## src/rtl/panel_refresh_sequencer.sv

```systemverilog
// Panel refresh sequencer: drives the RGB PISO shift registers and the LED
// driver chips (load, shift, serial clock, latch, blank, mode), multiplexes
// cube layers and reloads dot-correction data after reset or on request.
module panel_refresh_sequencer #(
   parameter int WIDTH          = 16,
   parameter int CLK_DIV        = 2,
   parameter int LATCH_CYCLES   = 2,
   parameter int DISPLAY_CYCLES = 256,
   parameter int NUM_LAYERS     = 16,
   parameter int LAYER_BITS     = 4
) (
   input  logic                  clk,
   input  logic                  reset,
   input  logic                  enable,
   input  logic                  brightness_req,
   output logic                  load_led_vals,
   output logic                  load_brightness,
   output logic                  shift,
   output logic                  serial_clk,
   output logic                  latch,
   output logic                  mode_select,
   output logic                  blank,
   output logic [LAYER_BITS-1:0] shift_layer,
   output logic [LAYER_BITS-1:0] active_layer,
   output logic                  frame_done,
   output logic                  busy
);

   localparam int PHASE_W  = $clog2(2 * CLK_DIV);
   localparam int BIT_W    = (WIDTH > 1) ? $clog2(WIDTH) : 1;
   localparam int HOLD_MAX = (LATCH_CYCLES > DISPLAY_CYCLES) ? LATCH_CYCLES : DISPLAY_CYCLES;
   localparam int HOLD_W   = (HOLD_MAX > 1) ? $clog2(HOLD_MAX) : 1;

   localparam logic [PHASE_W-1:0]    PHASE_LAST   = PHASE_W'(2 * CLK_DIV - 1);
   localparam logic [PHASE_W-1:0]    PHASE_HIGH   = PHASE_W'(CLK_DIV);
   localparam logic [BIT_W-1:0]      BIT_LAST     = BIT_W'(WIDTH - 1);
   localparam logic [HOLD_W-1:0]     LATCH_LAST   = HOLD_W'(LATCH_CYCLES - 1);
   localparam logic [HOLD_W-1:0]     DISPLAY_LAST = HOLD_W'(DISPLAY_CYCLES - 1);
   localparam logic [LAYER_BITS-1:0] LAYER_LAST   = LAYER_BITS'(NUM_LAYERS - 1);

   typedef enum logic [3:0] {
      S_IDLE,
      S_BR_LOAD,
      S_BR_SHIFT,
      S_BR_LATCH,
      S_D_LOAD,
      S_D_SHIFT,
      S_BLANK,
      S_D_LATCH,
      S_SWITCH,
      S_DISPLAY
   } state_t;

   state_t                  state_reg, state_next;
   logic [PHASE_W-1:0]      phase_reg, phase_next;
   logic [BIT_W-1:0]        bit_reg, bit_next;
   logic [HOLD_W-1:0]       hold_reg, hold_next;
   logic                    pending_reg, pending_next;
   // Set while the previous layer is still lit, so the next shift keeps it on.
   logic                    lit_reg, lit_next;
   logic [LAYER_BITS-1:0]   shift_layer_reg, shift_layer_next;
   logic [LAYER_BITS-1:0]   active_layer_reg, active_layer_next;

   logic in_shift;
   logic shift_pulse;
   logic shift_done;
   logic latch_done;
   logic display_done;

   assign in_shift     = (state_reg == S_BR_SHIFT) || (state_reg == S_D_SHIFT);
   assign shift_pulse  = in_shift && (phase_reg == PHASE_LAST);
   assign shift_done   = shift_pulse && (bit_reg == BIT_LAST);
   assign latch_done   = (hold_reg == LATCH_LAST);
   assign display_done = (hold_reg == DISPLAY_LAST);

   // State and datapath registers with synchronous reset.
   always_ff @(posedge clk) begin
      if (reset) begin
         state_reg        <= S_IDLE;
         phase_reg        <= '0;
         bit_reg          <= '0;
         hold_reg         <= '0;
         pending_reg      <= 1'b1;
         lit_reg          <= 1'b0;
         shift_layer_reg  <= '0;
         active_layer_reg <= '0;
      end else begin
         state_reg        <= state_next;
         phase_reg        <= phase_next;
         bit_reg          <= bit_next;
         hold_reg         <= hold_next;
         pending_reg      <= pending_next;
         lit_reg          <= lit_next;
         shift_layer_reg  <= shift_layer_next;
         active_layer_reg <= active_layer_next;
      end
   end

   // Next-state decode of the refresh sequence.
   always_comb begin
      state_next = state_reg;
      case (state_reg)
         S_IDLE: begin
            if (enable) state_next = pending_reg ? S_BR_LOAD : S_D_LOAD;
         end
         S_BR_LOAD:  state_next = S_BR_SHIFT;
         S_BR_SHIFT: if (shift_done) state_next = S_BR_LATCH;
         S_BR_LATCH: if (latch_done) state_next = S_D_LOAD;
         S_D_LOAD:   state_next = S_D_SHIFT;
         S_D_SHIFT:  if (shift_done) state_next = S_BLANK;
         S_BLANK:    state_next = S_D_LATCH;
         S_D_LATCH:  if (latch_done) state_next = S_SWITCH;
         S_SWITCH:   state_next = S_DISPLAY;
         S_DISPLAY: begin
            if (display_done) begin
               if (!enable)         state_next = S_IDLE;
               else if (pending_reg) state_next = S_BR_LOAD;
               else                  state_next = S_D_LOAD;
            end
         end
         default:    state_next = S_IDLE;
      endcase
   end

   // Counters, brightness-pending flag, lit tracking and layer indices.
   always_comb begin
      phase_next        = '0;
      bit_next          = '0;
      hold_next         = '0;
      lit_next          = 1'b0;
      shift_layer_next  = shift_layer_reg;
      active_layer_next = active_layer_reg;

      if (in_shift) begin
         phase_next = (phase_reg == PHASE_LAST) ? '0 : phase_reg + 1'b1;
         if (shift_pulse) bit_next = (bit_reg == BIT_LAST) ? '0 : bit_reg + 1'b1;
         else             bit_next = bit_reg;
      end

      if (state_reg == S_BR_LATCH || state_reg == S_D_LATCH)
         hold_next = latch_done ? '0 : hold_reg + 1'b1;
      else if (state_reg == S_DISPLAY)
         hold_next = display_done ? '0 : hold_reg + 1'b1;

      // A request in the same cycle as the clear wins, so it is never lost.
      pending_next = brightness_req | (pending_reg & (state_next != S_BR_LOAD));

      case (state_reg)
         S_DISPLAY:                                  lit_next = 1'b1;
         S_BR_LOAD, S_BR_SHIFT, S_D_LOAD, S_D_SHIFT: lit_next = lit_reg;
         default:                                    lit_next = 1'b0;
      endcase

      if (state_reg == S_SWITCH) begin
         active_layer_next = shift_layer_reg;
         shift_layer_next  = (shift_layer_reg == LAYER_LAST) ? '0 : shift_layer_reg + 1'b1;
      end
   end

   // Output decode from the current state and counters.
   always_comb begin
      load_led_vals   = 1'b0;
      load_brightness = 1'b0;
      latch           = 1'b0;
      mode_select     = 1'b0;
      blank           = 1'b1;
      frame_done      = 1'b0;
      shift           = shift_pulse;
      serial_clk      = in_shift && (phase_reg >= PHASE_HIGH);
      busy            = (state_reg != S_IDLE);
      shift_layer     = shift_layer_reg;
      active_layer    = active_layer_reg;
      case (state_reg)
         S_BR_LOAD: begin
            load_brightness = 1'b1;
            mode_select     = 1'b1;
            blank           = ~lit_reg;
         end
         S_BR_SHIFT: begin
            mode_select = 1'b1;
            blank       = ~lit_reg;
         end
         S_BR_LATCH: begin
            latch       = 1'b1;
            mode_select = 1'b1;
         end
         S_D_LOAD: begin
            load_led_vals = 1'b1;
            blank         = ~lit_reg;
         end
         S_D_SHIFT:  blank = ~lit_reg;
         S_D_LATCH:  latch = 1'b1;
         S_DISPLAY: begin
            blank      = 1'b0;
            frame_done = display_done && (active_layer_reg == LAYER_LAST);
         end
         default: ;
      endcase
   end

endmodule

```

## config.mk

```make
export PLATFORM = asap7
export DESIGN_NAME = panel_refresh_sequencer
export DESIGN_NICKNAME = d
export VERILOG_FILES = /design/src/rtl/panel_refresh_sequencer.sv
export SDC_FILE = /design/constraint.sdc
export NUM_CORES = 1
export LEC_CHECK = 0
export ABC_AREA = 1
export BUFFER_PORTS_ARGS = -buffer_cell BUFx2_ASAP7_75t_R
export CAP_MARGIN = 20
export CORE_MARGIN = 1
export CORE_UTILIZATION = 55
export CORNER = WC
export CTS_BUF_LIST = BUFx2_ASAP7_75t_R BUFx4_ASAP7_75t_R BUFx8_ASAP7_75t_R
export DETAILED_ROUTE_END_ITERATION = 10
export GPL_TIMING_DRIVEN = 0
export PLACE_DENSITY = 0.77
export SLEW_MARGIN = 20
export SYNTH_ARGS = -nofsm -noshare
export SYNTH_HDL_FRONTEND = slang
export SYNTH_SLANG_ARGS = --single-unit
```

## constraint.sdc

```tcl
# times in ps, capacitances in fF
create_clock -name clk -period 680 [get_ports clk]
set_clock_uncertainty 15 [all_clocks]
set_input_delay 136 -clock clk [delete_from_list [all_inputs] [get_ports clk]]
set_output_delay 136 -clock clk [all_outputs]
set_load 1 [all_outputs]
```

==> out/results.txt, run 1 <==
CTS saw 28 sinks. The longest individual stage delay on the worst path is 136 ps. Setup repair after global routing left no endpoint under its margin. For the post-detailed-route DRC marker count, the log shows 0. Cell area after placement: 26.77 sq um. The critical path endpoint category is a primary output.

The run gives 0.6374 as the utilization of the core after routing. For the remaining global-route overflow, the log shows 0. In the layout the commonest cells are INVx1_ASAP7_75t_R, NOR2x1_ASAP7_75t_R, DFFHQNx1_ASAP7_75t_R, BUFx2_ASAP7_75t_R, NAND2x1_ASAP7_75t_R.

Detailed placement finished with a half-perimeter wire length of 291.7 um. The run finished with clean final reports. The number of flip-flops under the largest register name is 8.

Area of the core: 42.34 sq um. The worst hold path stage count came out at 3. At the end of the flow, the number of nets in the layout was 234. The tools report the via count of the first global-routing pass as 1,442. The count of cell types in the netlist is 24, and the part of the total power dissipated in combinational logic is 0.450. In this run the post-CTS setup repair buffer count came out at 0. The share of synthesized area occupied by flip-flops and latches is 0.3404, and the total routing resource utilization after global routing is 0.06010.

For this design the static power due to leakage is 347.6 nW. For this block, the initial DRC count from the detailed router was 18. The clock latency on the worst-skew pair came out at 74 ps.

Counting every net in the synthesized netlist gives 210. Once detail routing completed, the nets flagged for antenna violations numbered 0. Compared with the post-synthesis result, the final layout area differs by 12.52%.

The final design area excluding fillers was 26.99 sq um. Depth of the CTS H-tree: 1. The number of failing hold endpoints at the final stage is 0, and the standard-cell row count is 24. The count of input and output buffers works out to 19. The power density over the cells was 4173 nW/um^2; the count of final max-slew check failures was 0. The critical path goes through INVx4, NOR2x1, NAND2x2, OA211x2, OA21x2, BUFx2, BUFx2.

No sink is reached through more buffers than the 2 on the longest clock path. The run gives 21 as the number of ports placed on the die boundary. The highest-delay cell along the critical path is DFFHQNx1_ASAP7_75t_R. Cell internal power was estimated by the tool at 0.06824 mW. The synthesized flop and latch total is 28. Hold repair after CTS inserted 0 buffers.

The most common cell type on the critical path was BUFx2_ASAP7_75t_R. Across the whole layout, storage elements account for 8.165 sq um. The floorplan step set the die width to 8.603 um. The worst setup path is launched from a flip-flop. The tools report the relative contribution of sequential cells to total power as 0.426. TritonCTS built the clock tree. Counting every instance in the synthesized netlist gives 206. The die covers 74.01 sq um. The minimum clock period after layout works out to 606.6 ps. The tools report the achievable clock frequency as 1.649 GHz.

For the final routed database, the setup TNS stands at 0 ps. The startpoint-to-endpoint class of the critical path is flip-flop to primary output. The worst max-slew margin expressed relative to the limit was 0.6441; the filler cell count was 273. The most common cell after layout, fill and taps aside was INVx1_ASAP7_75t_R. After detailed routing, the number of vias per cell comes to 5.627.

The run gives 0.04403 mW as the switching power. Entering global routing, the biggest net connects 15 pins. The tree is rooted in a BUFx2_ASAP7_75t_R. Clock network fraction of design power: 0.124. After detailed routing, the average wire length per cell comes to 1.254 um.

For the final estimated routing congestion in global placement, the log shows 0.5254. IR analysis of the VDD net gives a maximum drop of 1.300 mV. The worst register-to-register path has a depth of 10.

Setup violations remaining at the end of the flow were counted as 0. The wire length of the first global-routing pass is 598 um. The area of combinational cells with multiple inputs was 13.72 sq um; the proportion of layout cells with a drive suffix above 1 was 0.3070. 0 antenna diodes ended up in the layout. Post-CTS repair changed the size of 0 cells. The tools report the initial core utilization as 0.5665.

The synthesized netlist occupies a cell area of 23.98 sq um. The first detailed-routing pass took 3 iterations. The mean area per synthesized cell is 0.1164 sq um, and the data arrival time at the worst-slack endpoint is 456 ps. The tool flagged a number of max-cap violations equal to 0.

The total of warnings raised by yosys was 1. The run gives 1,553 as the total number of vias. The largest fanout on the critical path was 5; the switching power share of the total was 0.3910.

In this run the vertical extent of the chip is 8.603 um. The clock-pin slew reported for the worst setup and hold paths after clock tree synthesis was 67 ps; the routed wire length was 346 um. The slew at the pin closest to its max-slew limit was 113.9 ps. The worst hold path belongs to the class input port to flip-flop. The final clock period utilization by the worst path came out at 0.8920.

Data on the critical path is required at its endpoint by 529 ps. Buffers inserted during clock tree synthesis total 3.
==> worst max-delay path, delay by kind of cell (launching register included) <==
family          cells  cell delay, ps
compound gates      2              93
flops               1             136
simple gates        2              60
buf+inv             3              90
==> power groups by stage <==
stage	combinational (mW)	sequential [mW]	clock (mW)
6_report	0.0507	0.0480	0.0140
5_1_grt	0.0535	0.0483	0.0153
4_1_cts	0.0512	0.0480	0.0144
3_5_place_dp	0.0511	0.0497	0
3_3_place_gp	0.0508	0.0497	0
2_1_floorplan	0.0435	0.0492	0
==> cell type report <==
| class | count | share of cell area |
|---|---|---|
| plain buffers | 5 | 0.01351 |
| repair buffers | 19 | 0.05132 |
| flip-flops and latches | 28 | 0.3025 |
| clock buffers | 3 | 0.008104 |
| inverters | 38 | 0.06429 |
| multi-input cells | 135 | 0.5084 |
| well taps | 48 | 0.05186 |
==> path summary, 6_finish.rpt <==
path	startpoint	end	slack (ps)
min reg2reg	bit_reg[0]	bit_reg[0]	78
min	brightness_req	pending_reg	67
max reg2reg	state_reg[2]	pending_reg	218
max	state_reg[0]	blank	73
==> through the flow <==
step | power (mW) | worst slack [ps] | hold slack, ps | std cells
final | 0.1126 | 73.41 | 67.46 | 276
after global placement | 0.1005 | 168.6 | 74.24 | 273
after CTS | 0.1135 | 72.69 | 66.40 | 276
after global routing | 0.1171 | 55.98 | 63.40 | 276
after floorplan | 0.09270 | 213.2 | 70.13 | 206
after detailed placement | 0.1007 | 170.1 | 80.25 | 273
==> layer usage <==
metal | track usage | routed length, um | up-vias
M5 | 0.01954 | 12 | 0
M1 | - | - | 681
M4 | 0.01317 | 14 | 18
M6 | 0 | 0 | 0
M3 | 0.1131 | 162 | 53
M7 | 0 | 0 | -
M2 | 0.1450 | 157 | 801
==> synth_stat cells <==
library cell	n	share of area
INVx1_ASAP7_75t_R	35	0.064
NOR2x1_ASAP7_75t_R	29	0.11
DFFHQNx1_ASAP7_75t_R	28	0.34
NAND2x1_ASAP7_75t_R	26	0.095
AND2x2_ASAP7_75t_R	14	0.051
OA21x2_ASAP7_75t_R	12	0.051
AND3x1_ASAP7_75t_R	11	0.040
OAI21x1_ASAP7_75t_R	8	0.039
AOI21x1_ASAP7_75t_R	7	0.034
BUFx2_ASAP7_75t_R	5	0.015
NAND2x2_ASAP7_75t_R	5	0.030
OR3x1_ASAP7_75t_R	4	0.015
AOI211x1_ASAP7_75t_R	3	0.022
NAND3x1_ASAP7_75t_R	3	0.020
NOR2x2_ASAP7_75t_R	3	0.018
OA211x2_ASAP7_75t_R	3	0.015
AO21x1_ASAP7_75t_R	2	0.0073
INVx2_ASAP7_75t_R	2	0.0049
AND4x1_ASAP7_75t_R	1	0.0043
INVx4_ASAP7_75t_R	1	0.0036
NOR3x1_ASAP7_75t_R	1	0.0067
OR2x4_ASAP7_75t_R	1	0.0049
XNOR2x2_ASAP7_75t_R	1	0.0067
XOR2x2_ASAP7_75t_R	1	0.0067
==> kinds of logic (layout without fill, tap and decap cells) <==
| group | count (synthesis) | after routing | share of synthesized area |
|---|---|---|---|
| DFF | 28 | 28 | 0.3404 |
| buffers and inverters | 43 | 65 | 0.08754 |
| and+or+nand+nor | 98 | 98 | 0.3909 |
| xor gates and xnor gates | 2 | 2 | 0.01337 |
| AOI/OAI and AO/OA | 35 | 35 | 0.1678 |
Power figures use the tool's default switching activity.
==> run 2: changes to the inputs <==
--- a/config.mk
+++ b/config.mk
@@ -5,7 +5,6 @@
 export SDC_FILE = /design/constraint.sdc
 export NUM_CORES = 1
 export LEC_CHECK = 0
-export ABC_AREA = 1
 export BUFFER_PORTS_ARGS = -buffer_cell BUFx2_ASAP7_75t_R
 export CAP_MARGIN = 20
 export CORE_MARGIN = 1
@@ -14,7 +13,7 @@
 export CTS_BUF_LIST = BUFx2_ASAP7_75t_R BUFx4_ASAP7_75t_R BUFx8_ASAP7_75t_R
 export DETAILED_ROUTE_END_ITERATION = 10
 export GPL_TIMING_DRIVEN = 0
-export PLACE_DENSITY = 0.77
+export PLACE_DENSITY = 0.78
 export SLEW_MARGIN = 20
 export SYNTH_ARGS = -nofsm -noshare
 export SYNTH_HDL_FRONTEND = slang
==> run 2 against run 1 <==
First-iteration DRC count rose by 17%. Sequential cell count did not move. Non-clock buffer count rose by 7. Utilization rose by 0.50 points. Largest cell class unchanged. Largest power group is now registers.
==> out/results.txt, run 2 <==
The power density over the cells was 2848 nW/um^2 (-32%); the relative contribution of sequential cells to total power was 0.570 (+0.144). The top flip-flop cell by instance count after synthesis was DFFHQNx1_ASAP7_75t_R. The top cell types in the final layout, fill and taps aside, are BUFx2_ASAP7_75t_R, DFFHQNx1_ASAP7_75t_R, INVx1_ASAP7_75t_R, AND3x1_ASAP7_75t_R, AND2x2_ASAP7_75t_R. The number of cells produced by synthesis was 179 (-13%).

The ratio of routed vias to standard cells works out to 6.262 (+11%). For hold timing, the worst endpoint is active_layer[0]. The overall die width is 8.320 um (-3.3%), and the share of Yosys cell area claimed by the top area cell type is 0.3716 (+0.03117). The vertical die dimension works out to 8.320 um (-3.3%). The tools report the worst flop-to-flop path startpoint as hold_reg[1]. For the filler cell count, the log shows 214 (-22%).

The number of gates resized after CTS is 0 (unchanged). The proportion of layout cells with a drive suffix above 1 was 0.3762 (+0.06922); the initial core utilization was 0.5648 (-0.001615). For the clock network fraction of design power, the log shows 0.221 (+0.097). Worst hold path startpoint: reset.

TritonCTS built the clock tree. The final clock period utilization by the worst path came out at 0.9008 (+0.008796). The library cell used most frequently in the layout, excluding fill and tap cells, is BUFx2_ASAP7_75t_R. The worst min-delay path class is input port to flip-flop.

The tools report the worst max-slew margin expressed relative to the limit as 0.7254 (+0.08132). The utilization of the core after routing is 0.6424 (+0.005032). The total number of vias is 1,553 (unchanged), and the part of the total power dissipated in combinational logic is 0.209 (-0.241). In this run the critical register-to-register path is captured at pending_reg. The tools report the achievable clock frequency as 1.632 GHz (-0.98%).

The logs give 21 (+3) for the detailed router's first-iteration violation count and 69.22 sq um (-6.5%) for the die outline area. The post-detailed-route DRC marker count is 0 (unchanged). The signal on the critical path passes through OR5x2, OR3x1, NOR2x1, AND3x1, BUFx2. For the remaining global-route overflow, the log shows 0 (unchanged). The number of flip-flops under the largest register name is 8 (unchanged). For the worst hold margin, the log shows 74.69 ps (+7.228 ps). Among all cell types in the netlist, the one instantiated most often is DFFHQNx1_ASAP7_75t_R.

The logs give 2 (-1) for the detailed-routing iteration count for the pre-antenna-repair pass and 207 (-12%) for the number of nets in the final layout. The switching power share of the total came out at 0.2812 (-0.1097). The average wire per standard cell was 1.431 um (+14%). The slew at the pin closest to its max-slew limit came out at 87.88 ps (-26.02 ps). The tools report the remaining antenna violation count after routing as 0 (unchanged). The logs give 0 (unchanged) for the number of buffers added to fix hold violations after cts and 17 (+2) for the largest net degree at the start of global routing. The type of origin of the critical path was a flip-flop.

The worst setup path is captured at a primary output. The share of flip-flops with an asynchronous set or reset came out at 0 (unchanged). Antenna cell count: 0 (unchanged). For the aggregate negative setup slack, the log shows 0 ps (unchanged). Ranked by instance count, the synthesized netlist is headed by DFFHQNx1_ASAP7_75t_R, INVx1_ASAP7_75t_R, AND3x1_ASAP7_75t_R. The reported leakage power was 350.4 nW (+0.81%); the M2 routed wirelength after detailed routing was 143 um (-8.9%). The buffer depth of the longest clock path is 2 (unchanged), and the TritonCTS sink count is 28 (unchanged).

The tools report the data arrival time at the worst-slack endpoint as 462 ps (+6 ps). The run gives 605 um (+1.2%) as the wire length of the first global-routing pass. The via count of the first global-routing pass was 1,483 (+2.8%); the cell area after placement was 24.70 sq um (-7.7%). The final estimated routing congestion in global placement is 0.5171 (-1.6%), and the longest individual stage delay on the worst path is 119 ps (-17 ps). The root buffer cell chosen for the clock tree is BUFx2_ASAP7_75t_R. The number of buffers created by CTS was 3 (unchanged); the length of routed M4 wiring was 29 um (+110%). Largest fanout on the critical path: 6 (+1).

The logs give 0.07118 mW (-37%) for the overall power of the completed layout and 0 (unchanged) for the number of failing hold endpoints at the final stage. The minimum clock period after layout is 612.6 ps (+5.981 ps), and the switching power is 0.02002 mW (-55%). The mean area per synthesized cell was 0.1227 sq um (+5.4%); the number of post-CTS setup repair buffers was 0 (unchanged). The largest individual stage delay along the critical path comes from the cell DFFHQNx1_ASAP7_75t_R. The minimum setup slack among reg-to-reg paths was 179 ps (-38 ps). The number of ports placed on the die boundary was 21 (unchanged); the total of warnings raised by yosys was 1 (unchanged). Final setup violation count: 0 (unchanged). For the count of final max-slew check failures, the log shows 0 (unchanged).

Setup repair after global routing left no endpoint under its margin. The detailed-routed wire length on M3 was 169 um (+4.3%); the post-synthesis to final-layout area growth was 13.74%. The final design area excluding fillers was 24.99 sq um (-7.4%). Area of the core: 38.90 sq um (-8.1%). Ranked by total cell area, the synthesized netlist is headed by DFFHQNx1_ASAP7_75t_R, AND3x1_ASAP7_75t_R, AND2x2_ASAP7_75t_R. The worst hold path stage count works out to 2 (-1). The tools report the routed wire length as 355 um (+2.6%).

The cell depth of the worst flop-to-flop path was 6 (-4); the required arrival time at the worst endpoint was 529 ps (about the same). The area of the mapped netlist was 21.97 sq um (-8.4%); the standard-cell row count was 23 (-4.2%). The clock-pin slew reported for the worst setup and hold paths after clock tree synthesis was 75 ps (+8 ps); the count of maximum capacitance violations was 0 (unchanged). The tools report the internal cell power as 0.05081 mW (-26%). For the total routing resource utilization after global routing, the log shows 0.06755 (+0.007455).

The count of input and output buffers works out to 19 (unchanged). Cell accounting for the most synthesized area: DFFHQNx1_ASAP7_75t_R. The count of cell types in the netlist came out at 29 (+21%).

The run gives 79 ps (+5 ps) as the clock latency on the worst-skew pair. The tools report the final HPWL from detailed placement as 278.7 um (-4.5%). For the depth of the CTS H-tree, the log shows 1 (unchanged). The maximum ir drop on the vdd rail was 0.9597 mV (-26%). The run finished with clean final reports. The tools report the net count after synthesis as 183 (-13%). The setup path with the least slack is of type flip-flop to primary output. Synthesized flop and latch total: 28 (unchanged). The share of synthesized area occupied by flip-flops and latches came out at 0.3716 (+0.03117).
[run 2: layout make-up]
type / count / area (sq um) / share of cell area
Timing Repair Buffer: 19 / 1.385 / 0.05543
Inverter: 22 / 0.9623 / 0.03851
Multi-Input combinational cell: 117 / 11.87 / 0.4749
Tap cell: 46 / 1.341 / 0.05368
Sequential cell: 28 / 8.165 / 0.3267
Clock inverter: 1 / 0.07290 / 0.002917
Buffer: 12 / 0.9769 / 0.03909
Clock buffer: 3 / 0.2187 / 0.008751
[run 2: critical path: cells and delay by family, from the launching register on]
kind | cells | cell delay, ps
AND/OR/NAND/NOR | 4 | 234
buffers and inverters | 1 | 29
flip-flops | 1 | 119
[run 2: kinds of logic (layout without fill, tap and decap cells)]
kind of cell	after synthesis	count (layout)	synth area share
AO/OA/AOI/OAI	28	28	0.1480
XOR/XNOR	7	7	0.05109
buffers and inverters	34	57	0.08825
flip-flops	28	28	0.3716
AND/OR/NAND/NOR	82	82	0.3411
[run 2: per-stage QoR]
step / cells / setup slack [ps]
floorplan: 179 / 203.8
global placement: 244 / 170.8
detailed placement: 244 / 170.1
CTS: 248 / 69.27
global route: 248 / 50.60
finish: 248 / 67.43
[run 2: worst max-delay path by stage]
stage                       end  cells past startpoint  slack [ps]         from
floorplan           pending_reg                      6         204  hold_reg[1]
global placement     frame_done                      5         171  hold_reg[1]
detailed placement   frame_done                      5         170  hold_reg[1]
CTS                  frame_done                      5          69  hold_reg[1]
global route         frame_done                      5          51  hold_reg[1]
finish               frame_done                      5          67  hold_reg[1]
[run 2: power groups by stage]
stage	logic [mW]	registers, mW	clock network (mW)
2_1_floorplan	0.0122	0.0421	0
3_3_place_gp	0.0148	0.0422	0
3_5_place_dp	0.0149	0.0422	0
4_1_cts	0.0149	0.0406	0.0159
5_1_grt	0.0157	0.0407	0.0169
6_report	0.0149	0.0406	0.0157
[run 2: layer usage]
| layer | vias to the layer above | track usage | share of wire |
|---|---|---|---|
| M1 | 648 | - | - |
| M2 | 830 | 0.1505 | 0.40 |
| M3 | 61 | 0.1321 | 0.48 |
| M4 | 14 | 0.02256 | 0.082 |
| M5 | 0 | 0.02434 | 0.034 |
| M6 | 0 | 0 | 0 |
| M7 | - | 0 | 0 |
==> run 3: changes to the inputs <==
--- a/config.mk
+++ b/config.mk
@@ -12,7 +12,6 @@
 export CORNER = WC
 export CTS_BUF_LIST = BUFx2_ASAP7_75t_R BUFx4_ASAP7_75t_R BUFx8_ASAP7_75t_R
 export DETAILED_ROUTE_END_ITERATION = 10
-export GPL_TIMING_DRIVEN = 0
 export PLACE_DENSITY = 0.78
 export SLEW_MARGIN = 20
 export SYNTH_ARGS = -nofsm -noshare
==> constraint.sdc (replaced) <==
# times in ps, capacitances in fF
create_clock -name clk -period 680 [get_ports clk]
set_clock_uncertainty 15 [all_clocks]
set_input_delay 68 -clock clk [delete_from_list [all_inputs] [get_ports clk]]
set_output_delay 68 -clock clk [all_outputs]
set_load 1 [all_outputs]
==> run 3 against run 2 <==
Final area down 3.6%. Critical path depth unchanged. Largest cell class unchanged. Global-route usage decreased by 0.18 points. Sequential share of layout area rose by 1.2 points. Critical path type unchanged. Clock-buffer cell count is the same.
==> out/results.txt, run 3 (synthesis results as in run 2) <==
The run finished with clean final reports. The run gives 0 (unchanged) as the antenna cell count. The overall die width is 8.320 um (unchanged). The run gives 0 (unchanged) as the count of maximum capacitance violations. Setup repair after global routing left no endpoint under its margin. The worst register-to-register path begins at state_reg[3].

The number of flip-flops under the largest register name was 8 (unchanged). The largest net degree at the start of global routing was 17 (unchanged); the maximum ir drop on the vdd rail was 1.150 mV (+20%). The number of nets in the final layout is 196 (-5.3%), and the reported leakage power is 327.2 nW (-6.6%). Worst min-delay path class: input port to flip-flop. The run gives 1 (unchanged) as the depth of the CTS H-tree. Buffer depth of the longest clock path: 2 (unchanged). Leaving out fill and tap cells, the most frequent cell in the layout is DFFHQNx1_ASAP7_75t_R. The tools report the standard-cell row count as 23 (unchanged). The longest individual stage delay on the worst path was 118 ps (about the same). The logs give 28 (unchanged) for the TritonCTS sink count and 0 (unchanged) for the number of buffers added to fix hold violations after cts. The number of gates resized after CTS came out at 0 (unchanged).

The type of origin of the critical path is a flip-flop. The tree is rooted in a BUFx2_ASAP7_75t_R. For the achievable clock frequency, the log shows 1.846 GHz (+13%).

The endpoint identified for the worst register-to-register timing path is shift_layer[3]. The cell depth of the worst flop-to-flop path is 6 (unchanged). The detailed-routing iteration count for the pre-antenna-repair pass is 4 (+2), and the slew at the pin closest to its max-slew limit is 139.3 ps (+51.45 ps). The tools report the worst hold path startpoint as reset. The worst setup path is of the flip-flop to primary output kind.

The tools report the final HPWL from detailed placement as 273.2 um (-2.0%). The highest-delay cell along the critical path is DFFHQNx1_ASAP7_75t_R. The proportion of layout cells with a drive suffix above 1 is 0.3403 (-0.03592), and the filler-free cell count of the finished design is 237 (-4.4%). Area of the core: 38.90 sq um (unchanged). Worst hold margin: 6.504 ps (-68.18 ps).

The number of failing hold endpoints at the final stage was 0 (unchanged); the number of post-CTS setup repair buffers was 0 (unchanged). The final estimated routing congestion in global placement is 0.5368 (+3.8%). The minimum setup slack among reg-to-reg paths was 156 ps (-23 ps); the vertical die dimension was 8.320 um (unchanged). The logs give 0 (unchanged) for the remaining global-route overflow and 69.22 sq um (unchanged) for the die outline area. The logs give 0 (unchanged) for the final setup violation count and 3 (unchanged) for the number of buffers created by CTS.

The path with the worst hold slack has its endpoint at active_layer[0]. The ratio of routed vias to standard cells works out to 6.236 (-0.41%). The post-synthesis to final-layout area growth works out to 9.622%. The count of input and output buffers came out at 20 (+1).

The power density over the cells came out at 2911 nW/um^2 (+2.2%). The worst hold path stage count works out to 2 (unchanged). The tools report the critical path endpoint category as a primary output. The final clock period utilization by the worst path works out to 0.7966 (-0.1043). Total number of vias: 1,478 (-4.8%). The detailed router's first-iteration violation count is 37 (+76%). The run gives 459 ps (-3 ps) as the data arrival time at the worst-slack endpoint. The remaining antenna violation count after routing is 0 (unchanged). The aggregate negative setup slack is 0 ps (unchanged). The count of final max-slew check failures was 0 (unchanged). The tools report the total routing resource utilization after global routing as 0.06577 (-0.001785).

The run gives 597 ps (+68 ps) as the required arrival time at the worst endpoint. The routed wire length was 346 um (-2.5%); the clock latency on the worst-skew pair was 79 ps (about the same). The largest fanout on the critical path was 6 (unchanged); the initial core utilization was 0.5648 (unchanged). For the worst max-slew margin expressed relative to the limit, the log shows 0.5646 (-0.1608). TritonCTS built the clock tree. The clock-pin slew reported for the worst setup and hold paths after clock tree synthesis was 76 ps (about the same). The average wire per standard cell was 1.460 um (+2.0%). The tools report the wire length of the first global-routing pass as 597 um (-1.3%). Leaving out fill and tap cells, the most frequent cells in the layout are DFFHQNx1_ASAP7_75t_R, BUFx2_ASAP7_75t_R, INVx1_ASAP7_75t_R, AND3x1_ASAP7_75t_R, AND2x2_ASAP7_75t_R. The via count of the first global-routing pass is 1,417 (-4.5%).

The number of ports placed on the die boundary is 21 (unchanged), and the post-detailed-route DRC marker count is 0 (unchanged). For the total instance count after detailed placement, the log shows 233 (-4.5%). Traced cell by cell, the critical path runs through OR5x2, OR3x1, NOR2x1, AND3x1, BUFx2. The minimum clock period after layout was 541.7 ps (-70.90 ps).
## run 3: report_power, final
group | switching [mW] | total (mW) | internal, mW | leakage [nW]
clock | 0.0114 | 0.0156 | 0.00414 | 3.89
sequential | 0.00194 | 0.0418 | 0.0398 | 71.5
combinational | 0.00629 | 0.0128 | 0.00622 | 252
## run 3: worst max-delay path by stage
stage	start	depth (start not counted)	to
2_1_floorplan	hold_reg[1]	6	pending_reg
3_3_place_gp	state_reg[3]	6	shift_layer[3]
3_5_place_dp	state_reg[3]	6	shift_layer[3]
4_1_cts	hold_reg[1]	5	frame_done
5_1_grt	hold_reg[1]	5	frame_done
6_report	hold_reg[1]	5	frame_done
## run 3: routing by layer
layer / global-route usage / vias to the layer above / routed length (um)
M5: 0.01922 / 0 / 8
M2: 0.1514 / 778 / 141
M1: - / 626 / -
M7: 0 / - / 0
M6: 0 / 0 / 0
M4: 0.01951 / 11 / 27
M3: 0.1297 / 63 / 168
## run 3: area by class of cell
type / count / area (sq um)
fill: 215 / 14.81
multi-input combinational: 117 / 11.87
sequential: 28 / 8.165
timing repair buffer: 20 / 1.458
tap: 46 / 1.341
inverter: 22 / 0.9623
clock buffer: 3 / 0.2187
clock inverter: 1 / 0.07290
## run 3: stage by stage
step	power, mW	cell area (sq um)	util	setup WS, ps
global placement	0.05604	23.79	0.6117	179.2
finish	0.07011	24.09	0.6192	138.3
CTS	0.07056	24.09	0.6192	136.0
global route	0.07239	24.09	0.6192	121.0
detailed placement	0.05622	23.79	0.6117	167.4
floorplan	0.05424	21.97	-	203.8
## run 3: critical path, delay by kind of cell, from the launching register on
kind	cells	cell delay, ps
flip-flops	1	118
AND/OR/NAND/NOR	4	235
buffers and inverters	1	29
